### src/rtl/ascon_pkg.sv
// Shared types and constants for the ASCON permutation round scheduler.
// Round constant for index i is {~i, i}; shorter permutations start part-way in.
package ascon_pkg;

  localparam int ASCON_STATE_W = 320;

  typedef enum logic [1:0] {
    MODE_P12 = 2'b00,
    MODE_P8  = 2'b01,
    MODE_P6  = 2'b10,
    MODE_RSV = 2'b11
  } mode_e;

  typedef enum logic [1:0] {
    S_IDLE = 2'b00,
    S_RUN  = 2'b01,
    S_DONE = 2'b10
  } state_e;

  localparam logic [3:0] START_P12 = 4'd0;
  localparam logic [3:0] START_P8  = 4'd4;
  localparam logic [3:0] START_P6  = 4'd6;
  localparam logic [3:0] LAST_RI   = 4'd11;

  function automatic logic [7:0] rc(input logic [3:0] i);
    return {~i, i};
  endfunction

  // Reserved mode falls back to the full 12-round permutation.
  function automatic logic [3:0] start_idx(input logic [1:0] mode);
    case (mode)
      MODE_P8: return START_P8;
      MODE_P6: return START_P6;
      default: return START_P12;
    endcase
  endfunction

endpackage

### src/rtl/ascon_rc_gen.sv
// Round index counter: loads the start index, steps once per round,
// and flags the final round (index 11).
module ascon_rc_gen
  import ascon_pkg::*;
(
  input  logic       clk,
  input  logic       rst,
  input  logic       load_i,
  input  logic [3:0] start_i,
  input  logic       inc_i,
  output logic [3:0] ri_o,
  output logic       last_o
);

  logic [3:0] ri_q, ri_d;

  always_comb begin
    ri_d = ri_q;
    if (load_i) begin
      ri_d = start_i;
    end else if (inc_i) begin
      ri_d = ri_q + 4'd1;
    end
  end

  always_ff @(posedge clk) begin
    if (rst) begin
      ri_q <= 4'd0;
    end else begin
      ri_q <= ri_d;
    end
  end

  assign ri_o   = ri_q;
  assign last_o = (ri_q == LAST_RI);

endmodule

### src/rtl/ascon_perm_sched.sv
// Drives an external single-round ASCON datapath for 12/8/6 rounds per request;
// a new request may be taken in the same cycle a result is consumed.
module ascon_perm_sched
  import ascon_pkg::*;
(
  input  logic                     clk,
  input  logic                     rst,
  input  logic                     in_valid,
  output logic                     in_ready,
  input  logic [ASCON_STATE_W-1:0] in_state,
  input  logic [1:0]               in_mode,
  output logic                     out_valid,
  input  logic                     out_ready,
  output logic [ASCON_STATE_W-1:0] out_state,
  output logic                     busy,
  output logic                     dp_enable,
  output logic [7:0]               dp_rc,
  output logic [ASCON_STATE_W-1:0] dp_x_out,
  input  logic [ASCON_STATE_W-1:0] dp_x_in
);

  state_e                   state_q, state_d;
  logic [ASCON_STATE_W-1:0] st_q, st_d;
  logic                     load, inc, last;
  logic [3:0]               ri;

  ascon_rc_gen u_rc_gen (
    .clk     (clk),
    .rst     (rst),
    .load_i  (load),
    .start_i (start_idx(in_mode)),
    .inc_i   (inc),
    .ri_o    (ri),
    .last_o  (last)
  );

  always_comb begin
    state_d   = state_q;
    st_d      = st_q;
    load      = 1'b0;
    inc       = 1'b0;
    in_ready  = 1'b0;
    out_valid = 1'b0;
    dp_enable = 1'b0;
    dp_rc     = 8'h00;
    case (state_q)
      S_IDLE: begin
        in_ready = 1'b1;
        if (in_valid) begin
          load    = 1'b1;
          st_d    = in_state;
          state_d = S_RUN;
        end
      end
      S_RUN: begin
        dp_enable = 1'b1;
        dp_rc     = rc(ri);
        st_d      = dp_x_in;
        inc       = 1'b1;
        if (last) state_d = S_DONE;
      end
      S_DONE: begin
        out_valid = 1'b1;
        in_ready  = out_ready;
        // Consuming the result and accepting the next request share one cycle.
        if (out_ready) begin
          if (in_valid) begin
            load    = 1'b1;
            st_d    = in_state;
            state_d = S_RUN;
          end else begin
            state_d = S_IDLE;
          end
        end
      end
      default: state_d = S_IDLE;
    endcase
  end

  always_ff @(posedge clk) begin
    if (rst) begin
      state_q <= S_IDLE;
      st_q    <= '0;
    end else begin
      state_q <= state_d;
      st_q    <= st_d;
    end
  end

  assign out_state = st_q;
  assign dp_x_out  = st_q;
  assign busy      = (state_q == S_RUN);

endmodule

### config.mk
export PLATFORM = ihp-sg13g2
export DESIGN_NAME = ascon_perm_sched
export DESIGN_NICKNAME = d
export VERILOG_FILES = /design/src/rtl/ascon_pkg.sv /design/src/rtl/ascon_rc_gen.sv /design/src/rtl/ascon_perm_sched.sv
export SDC_FILE = /design/constraint.sdc
export NUM_CORES = 1
export LEC_CHECK = 0
export ABC_CLOCK_PERIOD_IN_PS = 1150
export BUFFER_PORTS_ARGS = -buffer_cell sg13g2_buf_2
export CAP_MARGIN = 20
export CORE_AREA = 25 25 419 422
export CTS_CLUSTER_SIZE = 8
export DETAILED_ROUTE_END_ITERATION = 7
export DIE_AREA = 0 0 444 447
export PLACE_DENSITY = 0.53
export SLEW_MARGIN = 30
export SYNTH_ARGS = -nofsm -noshare
export SYNTH_HDL_FRONTEND = slang
export SYNTH_HIERARCHICAL = 1
export SYNTH_SLANG_ARGS = --single-unit
### constraint.sdc
create_clock -name clk -period 1.15 [get_ports clk]
set_input_delay 0.0575 -clock clk [delete_from_list [all_inputs] [get_ports clk]]
set_output_delay 0.0575 -clock clk [all_outputs]
set_load 0.02 [all_outputs]
## After elaboration in Yosys (flattened, before gate mapping)

Cells that the tools add are included.

- Flip-flop bits (word level): 326
- Input bits: 646
- Output and inout bits: 652
- Logic and storage cells: 36

- Add/sub/neg operators: 1
- Eq/ne operators: 8
- Multiplexer cells: 18
- Bitwise logic cells: 1
- Reduce and logical (&&, ||, !) cells: 5

Operators with widths:

| cell | count |
|---|---|
| case mux 320 bit (3 select lines) | 1 |
| two-way mux 320 bit | 2 |
| two-way mux 4 bit | 2 |
| two-way mux 8 bit | 1 |
| two-way mux 2 bit | 3 |
| case mux 2 bit (3 select lines) | 1 |
| case mux 3 bit (2 select lines) | 1 |
| two-way mux 1 bit | 5 |
| adder 4 x 1 -> 4 bit, second input constant | 1 |
| == test 2 x 1 -> 1 bit, second input constant | 2 |
| == test 2 bit, second input constant | 2 |
| == test 4 bit, second input constant | 1 |
| inequality test 2 bit, second input constant | 2 |
| inverter 4 bit | 1 |
| case mux 1 bit (2 select lines) | 2 |
| AND reduction 3 bit | 1 |
| nonzero test 3 bit | 1 |
| zero test 2 bit | 1 |
| inequality test 2 x 1 -> 1 bit, second input constant | 1 |
| AND reduction 2 bit | 1 |
| nonzero test 2 bit | 1 |

## Depth between registers and ports, before layout

Gate-level depths: netlist of the first run.

- Depth in word-level cells: 4
- Mapped depth: 9

## Hierarchy

Netlist of the first run, hierarchy kept.

Modules (own cells, without submodules):

| module | times used | cells an instance | area an instance (um^2) | seq. area each (um^2) |
|---|---|---|---|---|
| ascon_perm_sched | 1 | 2097 | 39468.6 | 15774.4 |
| ascon_rc_gen | 1 | 25 | 397.4 | 196.0 |

## Worst setup path before layout of the first run

Ideal clock, no wire load.

- Path kind: register to register
- Start: register state_q[1]
- End: register u_rc_gen.ri_q[3], in the netlist u_rc_gen/ri_o[3]
- Library setup time: 0.123 ns
- Data arrival time: 1.000 ns
- Data required time: 1.027 ns
- Path slack: 0.026 ns
- Cell stages (with the launch flop): 10
- Buffers on the path: 4
- Clock period less this slack: 1.124 ns
- Cells stage by stage: dfrbpq_1 buf_8 nand2b_2 buf_8 buf_16 buf_16 inv_4 nand4_1 xor2_1 a21oi_1

- Longest elaborated chain between the ends: 3
- Elaborated cells on any way between the ends: 7

Ends and longest elaborated chain:

| element | RTL line | source |
|---|---|---|
| start: declaration | ascon_perm_sched.sv:22 | `state_e state_q, state_d;` |
| start signal: assignment | ascon_perm_sched.sv:85 | `state_q <= state_d;` |
| == test 2 x 1 -> 1 bit | n/a |  |
| net busy | ascon_perm_sched.sv:15 | `output logic busy,` |
| two-way mux 1 bit | ascon_perm_sched.sv:46 | `case (state_q)` |
| nonzero test 2 bit (no source line) | n/a |  |
| end signal: assignment | ascon_rc_gen.sv:30 | `ri_q <= ri_d;` |
| end: declaration | ascon_rc_gen.sv:15 | `logic [3:0] ri_q, ri_d;` |

The timed path passes the listed nets, and every way through them passes these cells.
A chain may end at the register's enable or synchronous reset.

## Worst setup path in the final report of the first run

- Start: register state_q[1]
- End: register st_q[220], in the netlist dp_x_out[220]

- Longest elaborated chain between the ends: 3
- Elaborated cells on any way between the ends: 7

Ends and longest elaborated chain:

| element | RTL line | source |
|---|---|---|
| == test 2 bit (tied with other cells) | ascon_perm_sched.sv:46 |  |
| inequality test 2 bit (no source line) or nonzero test 3 bit (tied branches) | n/a |  |
| AND reduction 2 bit (no source line) | n/a |  |
| end signal: assignment | ascon_perm_sched.sv:86 | `st_q <= st_d;` |
| end: declaration | ascon_perm_sched.sv:23 | `logic [ASCON_STATE_W-1:0] st_q, st_d;` |

Several ways; a longest one is shown, not always the timed one.

==> flow_metrics.tcl, run 1 <==
set metrics [dict create \
    status "finished, violations left" \
    violations "negative setup slack" \
    muxShareOfSynthArea 0.146 \
    drv_cap 0 \
    grt_pass1_vias 22600 \
    ys_warn_count 4 \
    post_drt_wl_per_cell_um 41.4 \
    path_clk_slew_ns 0.03 \
    tightestPinTransition_ns 0.253 \
    drive_gt1_frac 0.534 \
    start_kind "register" \
    die_h_um 447 \
    cts_tree "done" \
    final_area_um2 62000 \
    drcViolationCount 0 \
    cp_data_required_time_ns 1.32 \
    io_pins 1298 \
    avgSynthCellArea_um2 18.8 \
    critical_path_arrival_ns 1.33 \
    p_clk_frac 0.291 \
    leakagePower_nw 6380 \
    wl_um 170000 \
    fp.coreArea_um2 155000 \
    grt_pass1_wl_um 223000 \
    start_util 0.258 \
    hold_depth 4 \
    synthFlopType "dfrbpq_1" \
    cts_buffers 50 \
    cts_max_path_buffers 3 \
    grt_antenna_before_repair 3 \
    die_area_um2 198000 \
    ys_ff_latch 326 \
    hold_viol_final 0 \
    setup_viol 3 \
    grt_start_max_net_pins 9 \
    swShare 0.250 \
    hpwl_um 143000 \
    p_sw_mw 9.48 \
    drt-initial-drc-count 1204 \
    synthSimpleGateAreaFrac 0.276 \
    r2r_start "state_q[1]$_SDFFE_PP0P_" \
    slew_violations 0 \
    r2r_slack_ns -0.01 \
    clk_latency_ns 0.29 \
    critPathMaxFanout 7 \
    syn_to_final_growth_pct 55.6 \
    fillCellCount 9393 \
    dr_total_vias 21000 \
    layout_common_cells "buf_2 (1352), dlygate4sd3_1 (454), nor2_1 (343), tiehi (326), dfrbpq_1 (325)" \
    final_common_cell "buf_2" \
    worstHoldStart "in_state[314]" \
    fmax_mhz 862 \
    die_x_um 444 \
    end_kind "register" \
    internal_power_mw 28.5 \
    overflow 0 \
    worst_slew_margin_rel 0.899 \
    grt_usage 0.106 \
    worstSetupPathType "register to register" \
    power_density_nw_per_um2 612 \
    taps 0 \
    hold_class "input pin to register" \
    n_antenna_cell 0 \
    setup_slack_ns -0.0107 \
    hold_end "dp_x_out[314]$_SDFFE_PP0P_" \
    rsz0062_at_grt "yes" \
    finalSetupTns_ns -0.0233 \
    skew_ns 0.0125 \
    synth_xor_area_frac 0.00182 \
    reg2reg_to "dp_x_out[220]$_SDFFE_PP0P_" \
    synth.cell_area_um2 39900 \
    cts.sinks 326 \
    reg2reg_depth 8 \
    peakVddDrop_mv 9.83 \
    drv_fanout 0 \
    syn_inst 2122 \
    layout.nets 4745 \
    synth_comb_area_leader "simple AND/OR/NAND/NOR gates" \
    placed_area_um2 51100 \
    cts_root_buf "buf_16" \
    p_seq_frac 0.457 \
    power_frac_comb 0.252 \
    place_ws_ns -0.0348 \
    min_period_over_period 1.01 \
    power_mw 38.0 \
    ant_nets 0 \
    synth_compound_area_frac 0.00309 \
    cts_htree_levels 3 \
    min_period_ns 1.16 \
    synth_cell_types 29 \
    num_rows 104 \
    drt-pass1-iter-count 5 \
    ys_seq_area_frac 0.401 \
    numPortBuffers 1297 \
    final_util 0.401 \
    viasPerCell 5.12 \
    gp_congestion 0.678 \
]
-- power by group through the flow --
stage | clock, mW | combinational (mW) | sequential [mW]
after floorplan | 0 | 4.93 | 17.6
after global placement | 0 | 8.30 | 17.5
after detailed placement | 0 | 8.30 | 17.5
after CTS | 11.2 | 9.46 | 17.4
after global routing | 11.6 | 10.2 | 17.5
final | 11.0 | 9.57 | 17.4
-- layer usage --
metal	wire, µm	vias up	track usage
Metal1	-	10600	-
Metal2	91500	10100	0.257
Metal3	75500	363	0.171
Metal4	2670	12	0.00167
Metal5	199	-	0.000256
-- area by class of cell --
type	instances	area, µm²	area share
Multi-Input combinational cell	1319	17100	0.275
Clock buffer	57	2590	0.0417
Tie cell	328	2380	0.0384
Sequential cell	326	16000	0.257
Inverter	6	61.7	0.000995
Clock inverter	1	7.26	0.000117
Timing Repair Buffer	2068	24000	0.386
-- registers in the layout, indices dropped and copies added (netlist names) --
| signal | flops |
|---|---|
| state_q | 2 |
| dp_x_out | 320 |
| u_rc_gen/ri_o | 4 |
-- cells in the mapped netlist, drive strengths merged (3+ instances only) --
| cell type | count | area [µm²] |
|---|---|---|
| o21ai | 3 | 27.2 |
| nand2 | 3 | 21.8 |
| mux2 | 320 | 5810 |
| nor3 | 320 | 5080 |
| dfrbpq | 326 | 16000 |
| a21oi | 6 | 59.9 |
| and2 | 5 | 45.4 |
| buf | 468 | 6820 |
| xor2 | 4 | 58.1 |
| nor2 | 647 | 5790 |
| inv | 6 | 38.1 |
-- how the worst max path moves through the flow --
stage                                    endpoint  depth (start not counted)                    start  slack, ns
finish                 dp_x_out[220]$_SDFFE_PP0P_                          8  state_q[1]$_SDFFE_PP0P_      -0.01
global route           dp_x_out[159]$_SDFFE_PP0P_                          8  state_q[1]$_SDFFE_PP0P_      -0.12
global placement       dp_x_out[302]$_SDFFE_PP0P_                          7  state_q[1]$_SDFFE_PP0P_      -0.04
floorplan           u_rc_gen/ri_o[3]$_SDFFE_PP0P_                          9  state_q[1]$_SDFFE_PP0P_       0.03
CTS                                      dp_rc[2]                          7  state_q[1]$_SDFFE_PP0P_      -0.08
detailed placement     dp_x_out[145]$_SDFFE_PP0P_                          8  state_q[0]$_SDFFE_PP0P_      -0.03
-- what timing repair did --
item | in CTS | in global routing
setup buffers | 7 | 4
hold endpoints to repair | 235 | 5
hold buffers | 448 | 6
endpoints found under the setup margin | 84 | 308
pin swaps | 1 | 6
gates resized for setup | 58 | 50
-- critical path, cell delays in order, from the launching register on --
cell      delay (ns)
dfrbpq_1        0.17
nand2b_2        0.11
buf_2           0.10
buf_16          0.09
buf_8           0.09
buf_4           0.12
mux2_1          0.20
nor2_2          0.09
nor3_2          0.05
-- metrics by stage --
stage	hold WS, ns	std cells
finish	0.0837	4105
global route	0.000253	4105
CTS	0.0000170	4095
detailed placement	0.294	3582
global placement	0.305	3582
floorplan	0.111	2447
-- logic make-up after synthesis --
kind of cell / after synthesis
AND/OR/NAND/NOR: 982
buffers and inverters: 474
flip-flops: 326
multiplexers: 320
AO/OA/AOI/OAI: 12
XOR/XNOR: 5
other: 3
(Power assumes the default switching activity.)
==> run 2: changes to the inputs <==
- CORE_AREA: 25 25 419 422 -> 25 25 413 416
- DIE_AREA: 0 0 444 447 -> 0 0 438 441
- PLACE_DENSITY: 0.53 -> 0.55
- SYNTH_HIERARCHICAL: 1 -> not set
==> run 2 against run 1 <==
Net effect: the flow still finishes with violations (negative setup slack); power up 4.0%; setup slack gained 0.0092 ns; routed wire length down 1.9%; clock power hardly changed; first-iteration DRC count up 6.9%; global-route usage barely moved; synthesized cell count barely moved; sequential power hardly changed; highest routed layer unchanged; sequential cell count did not move; register-to-register slack about the same; die area is 2.7% lower; synthesized area rose by 2.9%.
==> flow_metrics.tcl, run 2 <==
set metrics [dict create \
    finalSetupTns_ns -0.00155 \
    worstSetupPathType "register to register" \
    layout_common_cells "buf_2 (1348), nor2_2 (611), dlygate4sd3_1 (392), tiehi (326), dfrbpq_1 (325)" \
    cp_data_required_time_ns 1.31 \
    syn_to_final_growth_pct 54.6 \
    cts_root_buf "buf_16" \
    drt-pass1-iter-count 5 \
    drive_gt1_frac 0.626 \
    reg2reg_depth 9 \
    n_antenna_cell 0 \
    hpwl_um 140000 \
    power_density_nw_per_um2 623 \
    overflow 0 \
    io_pins 1298 \
    cts_tree "done" \
    fin_cells 4043 \
    min_period_over_period 1.00 \
    placed_cells 3568 \
    cts_buffers 50 \
    ys_warn_count 1 \
    p_sw_mw 10.2 \
    multiInputGateArea_um2 18200 \
    path_clk_slew_ns 0.03 \
    start_util 0.272 \
    crit_end "dp_x_out[105]$_SDFFE_PP0P_" \
    regArea_um2 16000 \
    die_x_um 438 \
    clk_latency_ns 0.29 \
    reg2reg_to "dp_x_out[105]$_SDFFE_PP0P_" \
    grt_start_max_net_pins 9 \
    rsz0062_at_grt "yes" \
    taps 0 \
    hold_class "input pin to register" \
    fmax_mhz 868 \
    tightestPinTransition_ns 0.264 \
    largest_reg_flops 320 \
    ys_ff_latch 326 \
    cts_htree_levels 3 \
    peakVddDrop_mv 12.9 \
    layout.nets 4683 \
    final_util 0.420 \
    worst_slew_margin_rel 0.895 \
    numPortBuffers 1297 \
    fillCellCount 9013 \
    ant_nets 0 \
    grt_usage 0.105 \
    min_period_ns 1.15 \
    die_h_um 441 \
    wl_um 167000 \
    synth_top_cell_area_share 0.389 \
    end_kind "register" \
    ys_top_cells_by_count "nor2_2 (603), buf_1 (353), dfrbpq_1 (326)" \
    synthFlopType "dfrbpq_1" \
    grt_pass1_wl_um 217000 \
    yosys.area.top_type "dfrbpq_1" \
    dr_total_vias 20600 \
    die_area_um2 193000 \
    power_frac_comb 0.274 \
    slew_violations 0 \
    placed_area_um2 52900 \
    r2r_start "state_q[1]$_SDFFE_PP0P_" \
    critical_path_arrival_ns 1.32 \
    post_drt_wl_per_cell_um 41.2 \
    syn_inst 2124 \
    avgSynthCellArea_um2 19.3 \
    final_area_um2 63400 \
    fp.coreArea_um2 151000 \
    viasPerCell 5.10 \
    synth_cell_types 28 \
    drcViolationCount 0 \
    power_mw 39.5 \
    p_seq_frac 0.448 \
    r2r_slack_ns -0.002 \
    drv_cap 0 \
    metal2Wirelength_um 87200 \
    drt-initial-drc-count 1287 \
    ys_seq_area_frac 0.389 \
    internal_power_mw 29.3 \
    hold_viol_final 0 \
    p_clk_frac 0.278 \
    skew_ns 0.00945 \
    violations "negative setup slack" \
    dr_wl_metal3_um 76600 \
    swShare 0.257 \
    drv_fanout 0 \
    startpoint "state_q[1]$_SDFFE_PP0P_" \
    cts.sinks 326 \
    synth.most_common_cell "nor2_2" \
    synth.cell_area_um2 41000 \
    final_common_cell "buf_2" \
    status "finished, violations left" \
    cts_max_path_buffers 3 \
    critPathMaxFanout 8 \
    grt_pass1_vias 22100 \
    setup_slack_ns -0.00155 \
    leakagePower_nw 6090 \
    start_kind "register" \
    gp_congestion 0.674 \
    grt_antenna_before_repair 2 \
    num_rows 103 \
    dr_wl_metal4_um 2420 \
    synthTopCellsByArea "dfrbpq_1 (39%), nor2_2 (16%), mux2_1 (14%)" \
    setup_viol 1 \
]
==> run 2: cell types whose count changed after synthesis, sizes merged, moves of 2 or more <==
cell,change
xor2,-3
nand2,-2
buf,+5
nand2b,+3
nor3,+2
a21o,+2
xnor2,+3
a21oi,-3
nor2,+2
==> run 2: through the flow <==
step,worst slack (ns),hold WS (ns)
CTS,-0.0561,0.0000376
floorplan,0.161,0.203
global placement,-0.0653,0.312
global route,-0.112,0.000313
detailed placement,-0.0744,0.317
finish,-0.00155,0.0718
==> run 2: cell families after synthesis <==
logic type	Yosys count	synth area share
simple gates	984	0.296
buf+inv	478	0.168
flops	326	0.389
mux	320	0.142
compound gates	10	0.00279
xor+xnor	5	0.00177
other cells	1	0.000177
==> run 2: how the worst min path moves through the flow <==
| stage | from | end | slack, ns | cells past startpoint |
|---|---|---|---|---|
| floorplan | in_valid | state_q[0]$_SDFFE_PP0P_ | 0.20 | 2 |
| global placement | dp_x_out[315]$_SDFFE_PP0P_ | dp_x_out[315]$_SDFFE_PP0P_ | 0.31 | 2 |
| detailed placement | dp_x_out[315]$_SDFFE_PP0P_ | dp_x_out[315]$_SDFFE_PP0P_ | 0.32 | 2 |
| CTS | dp_x_in[125] | dp_x_out[125]$_SDFFE_PP0P_ | 0.00004 | 4 |
| global route | in_state[287] | dp_x_out[287]$_SDFFE_PP0P_ | 0.0003 | 4 |
| finish | dp_x_in[304] | dp_x_out[304]$_SDFFE_PP0P_ | 0.07 | 4 |
==> run 2: worst max-delay path, cell delays in order, from the launching register on <==
cell and delay (ns):
dfrbpq_1 0.17, nand2b_2 0.12, buf_8 0.12, buf_16 0.09
buf_16 0.08, buf_16 0.09, buf_1 0.09, mux2_1 0.16
nor2_2 0.04, nor3_2 0.06
==> run 2: layout make-up <==
class / count / area share
Clock buffer: 57 / 0.0408
Clock inverter: 1 / 0.000114
Inverter: 5 / 0.000630
Multi-Input combinational cell: 1319 / 0.287
Sequential cell: 326 / 0.252
Tie cell: 326 / 0.0373
Timing Repair Buffer: 2009 / 0.382
==> run 2: repair_timing <==
action | CTS | global route
endpoints found under the setup margin | 252 | 287
hold endpoints to repair | 192 | 27
hold buffers | 352 | 40
setup buffers | 7 | 20
pin swaps | 2 | 27
cloned | 0 | 0
resized for setup | 60 | 87
==> run 2: power by group through the flow <==
stage                     combinational [mW]  sequential, mW  clock (mW)
final                                   10.8            17.7        11.0
after detailed placement                9.50            17.8           0
after CTS                               10.5            17.7        11.1
after floorplan                         5.69            18.0           0
after global placement                  9.48            17.8           0
after global routing                    11.4            17.8        11.6
==> run 2: per-layer routing <==
layer,up-vias,part of all wire,global-route usage
Metal5,-,0.0029,0.00111
Metal3,331,0.46,0.178
Metal4,10,0.014,0.00154
Metal2,9807,0.52,0.246
Metal1,10500,-,-
==> run 3: changes to the inputs <==
- RECOVER_POWER: not set -> 50
==> run 3 against run 2 <==
Net effect: the flow still finishes with violations (negative setup slack); combinational power hardly changed; first-iteration DRC count is 5.1% higher; design area is 0.97% lower; clock-buffer cell count stayed put; critical path depth stayed put; via count is 0.13% higher; sequential share of layout area is 0.25 points higher; routed wire length is 0.13% lower; register-to-register slack hardly changed; final cell count stayed put; clock skew hardly changed.
==> flow_metrics.tcl, run 3 (same netlist as run 2, synthesis figures left out) <==
set metrics [dict create \
    rsz0062_at_grt "yes" \
    leakagePower_nw 6080 \
    end_kind "register" \
    path_cells "nand2b_2, buf_8, buf_16, buf_16, buf_16, buf_1, mux2_1, nor2_2, nor3_2" \
    dr_wl_metal4_um 2660 \
    r2r_start "state_q[1]$_SDFFE_PP0P_" \
    finalSetupTns_ns -0.00514 \
    overflow 0 \
    syn_to_final_growth_pct 53.1 \
    drv_fanout 0 \
    power_density_nw_per_um2 625 \
    worstSetupPathType "register to register" \
    taps 0 \
    cts_max_path_buffers 3 \
    hold_depth 4 \
    dr_total_vias 20700 \
    start_util 0.272 \
    largest_reg_flops 320 \
    skew_ns 0.00962 \
    crit_top_cell "buf_16" \
    hold_viol_final 0 \
    clk_latency_ns 0.29 \
    path_buf_inv 5 \
    crit_end "dp_x_out[105]$_SDFFE_PP0P_" \
    cts_tree "done" \
    layout_common_cells "buf_2 (1010), nor2_2 (611), buf_1 (420), dlygate4sd3_1 (392), tiehi (326)" \
    grt_usage 0.105 \
    cts.sinks 326 \
    r2r_slack_ns -0.005 \
    final_common_cell "buf_2" \
    metal2Wirelength_um 86800 \
    num_rows 103 \
    final_util 0.416 \
    ant_nets 0 \
    grt_pass1_wl_um 217000 \
    violations "negative setup slack" \
    reg2reg_depth 9 \
    fmax_mhz 866 \
    min_period_ns 1.16 \
    viasPerCell 5.11 \
    setup_slack_ns -0.00514 \
    reg2reg_to "dp_x_out[105]$_SDFFE_PP0P_" \
    numPortBuffers 1297 \
    grt_antenna_before_repair 2 \
    min_period_over_period 1.00 \
    die_area_um2 193000 \
    worst_slew_margin_rel 0.893 \
    cts_buffers 50 \
    die_h_um 441 \
    startpoint "state_q[1]$_SDFFE_PP0P_" \
    status "finished, violations left" \
    drt-initial-drc-count 1352 \
    crit_cells 9 \
    cts_htree_levels 3 \
    critPathMaxFanout 8 \
    start_kind "register" \
    top_layer "Metal5" \
    tightestPinTransition_ns 0.268 \
    cp_top_family "buffers and inverters" \
    io_pins 1298 \
    fp.coreArea_um2 151000 \
    cp_data_required_time_ns 1.31 \
    drcViolationCount 0 \
    wl_um 166000 \
    die_x_um 438 \
    dr_wl_metal3_um 76500 \
    critical_path_arrival_ns 1.32 \
    drt-pass1-iter-count 5 \
    post_drt_wl_per_cell_um 41.2 \
    n_antenna_cell 0 \
    grt_pass1_vias 22100 \
    grt_start_max_net_pins 9 \
    hpwl_um 140000 \
    setup_viol 1 \
    peakVddDrop_mv 10.1 \
    path_clk_slew_ns 0.03 \
    drv_cap 0 \
    crit_path_top_delay_cell "dfrbpq_1" \
    place_ws_ns -0.0744 \
    drive_gt1_frac 0.542 \
    gp_congestion 0.674 \
    hold_class "input pin to register" \
    slew_violations 0 \
    crit_path_max_incr_delay_ns 0.17 \
    cts_root_buf "buf_16" \
    layout.nets 4683 \
]
-- run 3: cell count changes in the layout (fill, tap and decap cells not counted) --
| cell | change |
|---|---|
| buf_1 | +338 |
| buf_2 | -338 |
-- run 3: layer usage --
metal / up-vias / global-route usage
Metal5: - / 0.00111
Metal4: 16 / 0.00154
Metal3: 376 / 0.178
Metal2: 9784 / 0.246
Metal1: 10500 / -
-- run 3: layout make-up --
| cell class | count | area (µm²) |
|---|---|---|
| sequential | 326 | 16000 |
| tie | 326 | 2370 |
| fill | 9218 | 88000 |
| inverter | 5 | 39.9 |
| clock inverter | 1 | 7.26 |
| clock buffer | 57 | 2590 |
| multi-input combinational | 1319 | 18200 |
| timing repair buffer | 2009 | 23600 |
-- run 3: metrics by stage --
stage	cells	area [µm²]	power (mW)	hold WS (ns)
after floorplan	2449	43400	23.7	0.203
after global placement	3567	52900	27.3	0.312
after detailed placement	3568	52900	27.3	0.317
after CTS	3984	61800	39.3	0.0000376
after global routing	4043	62800	40.6	0.000313
final	4043	62800	39.2	0.0735
-- run 3: worst min path at each step --
| stage | startpoint | to | slack (ns) |
|---|---|---|---|
| finish | dp_x_in[304] | dp_x_out[304]$_SDFFE_PP0P_ | 0.07 |
| global route | in_state[287] | dp_x_out[287]$_SDFFE_PP0P_ | 0.0003 |
| CTS | dp_x_in[125] | dp_x_out[125]$_SDFFE_PP0P_ | 0.00004 |
| detailed placement | dp_x_out[315]$_SDFFE_PP0P_ | dp_x_out[315]$_SDFFE_PP0P_ | 0.32 |
| global placement | dp_x_out[315]$_SDFFE_PP0P_ | dp_x_out[315]$_SDFFE_PP0P_ | 0.31 |
| floorplan | in_valid | state_q[0]$_SDFFE_PP0P_ | 0.20 |
-- run 3: timing repair --
action	4_1_cts	5_1_grt
setup endpoints to repair	252	287
hold buffers	352	40
hold endpoints to repair	192	27
resized for setup	60	87
setup buffers	7	20
pin swaps	2	27
-- run 3: where the power goes --
part	internal (mW)	switching, mW
combinational	5.15	5.43
sequential	16.7	0.940
clock	7.21	3.78
-- run 3: worst min-delay path, delay by kind of cell --
kind	cells	cell delay, ns
muxes	1	0.12
buffers and inverters	1	0.07
and+or+nand+nor	2	0.09
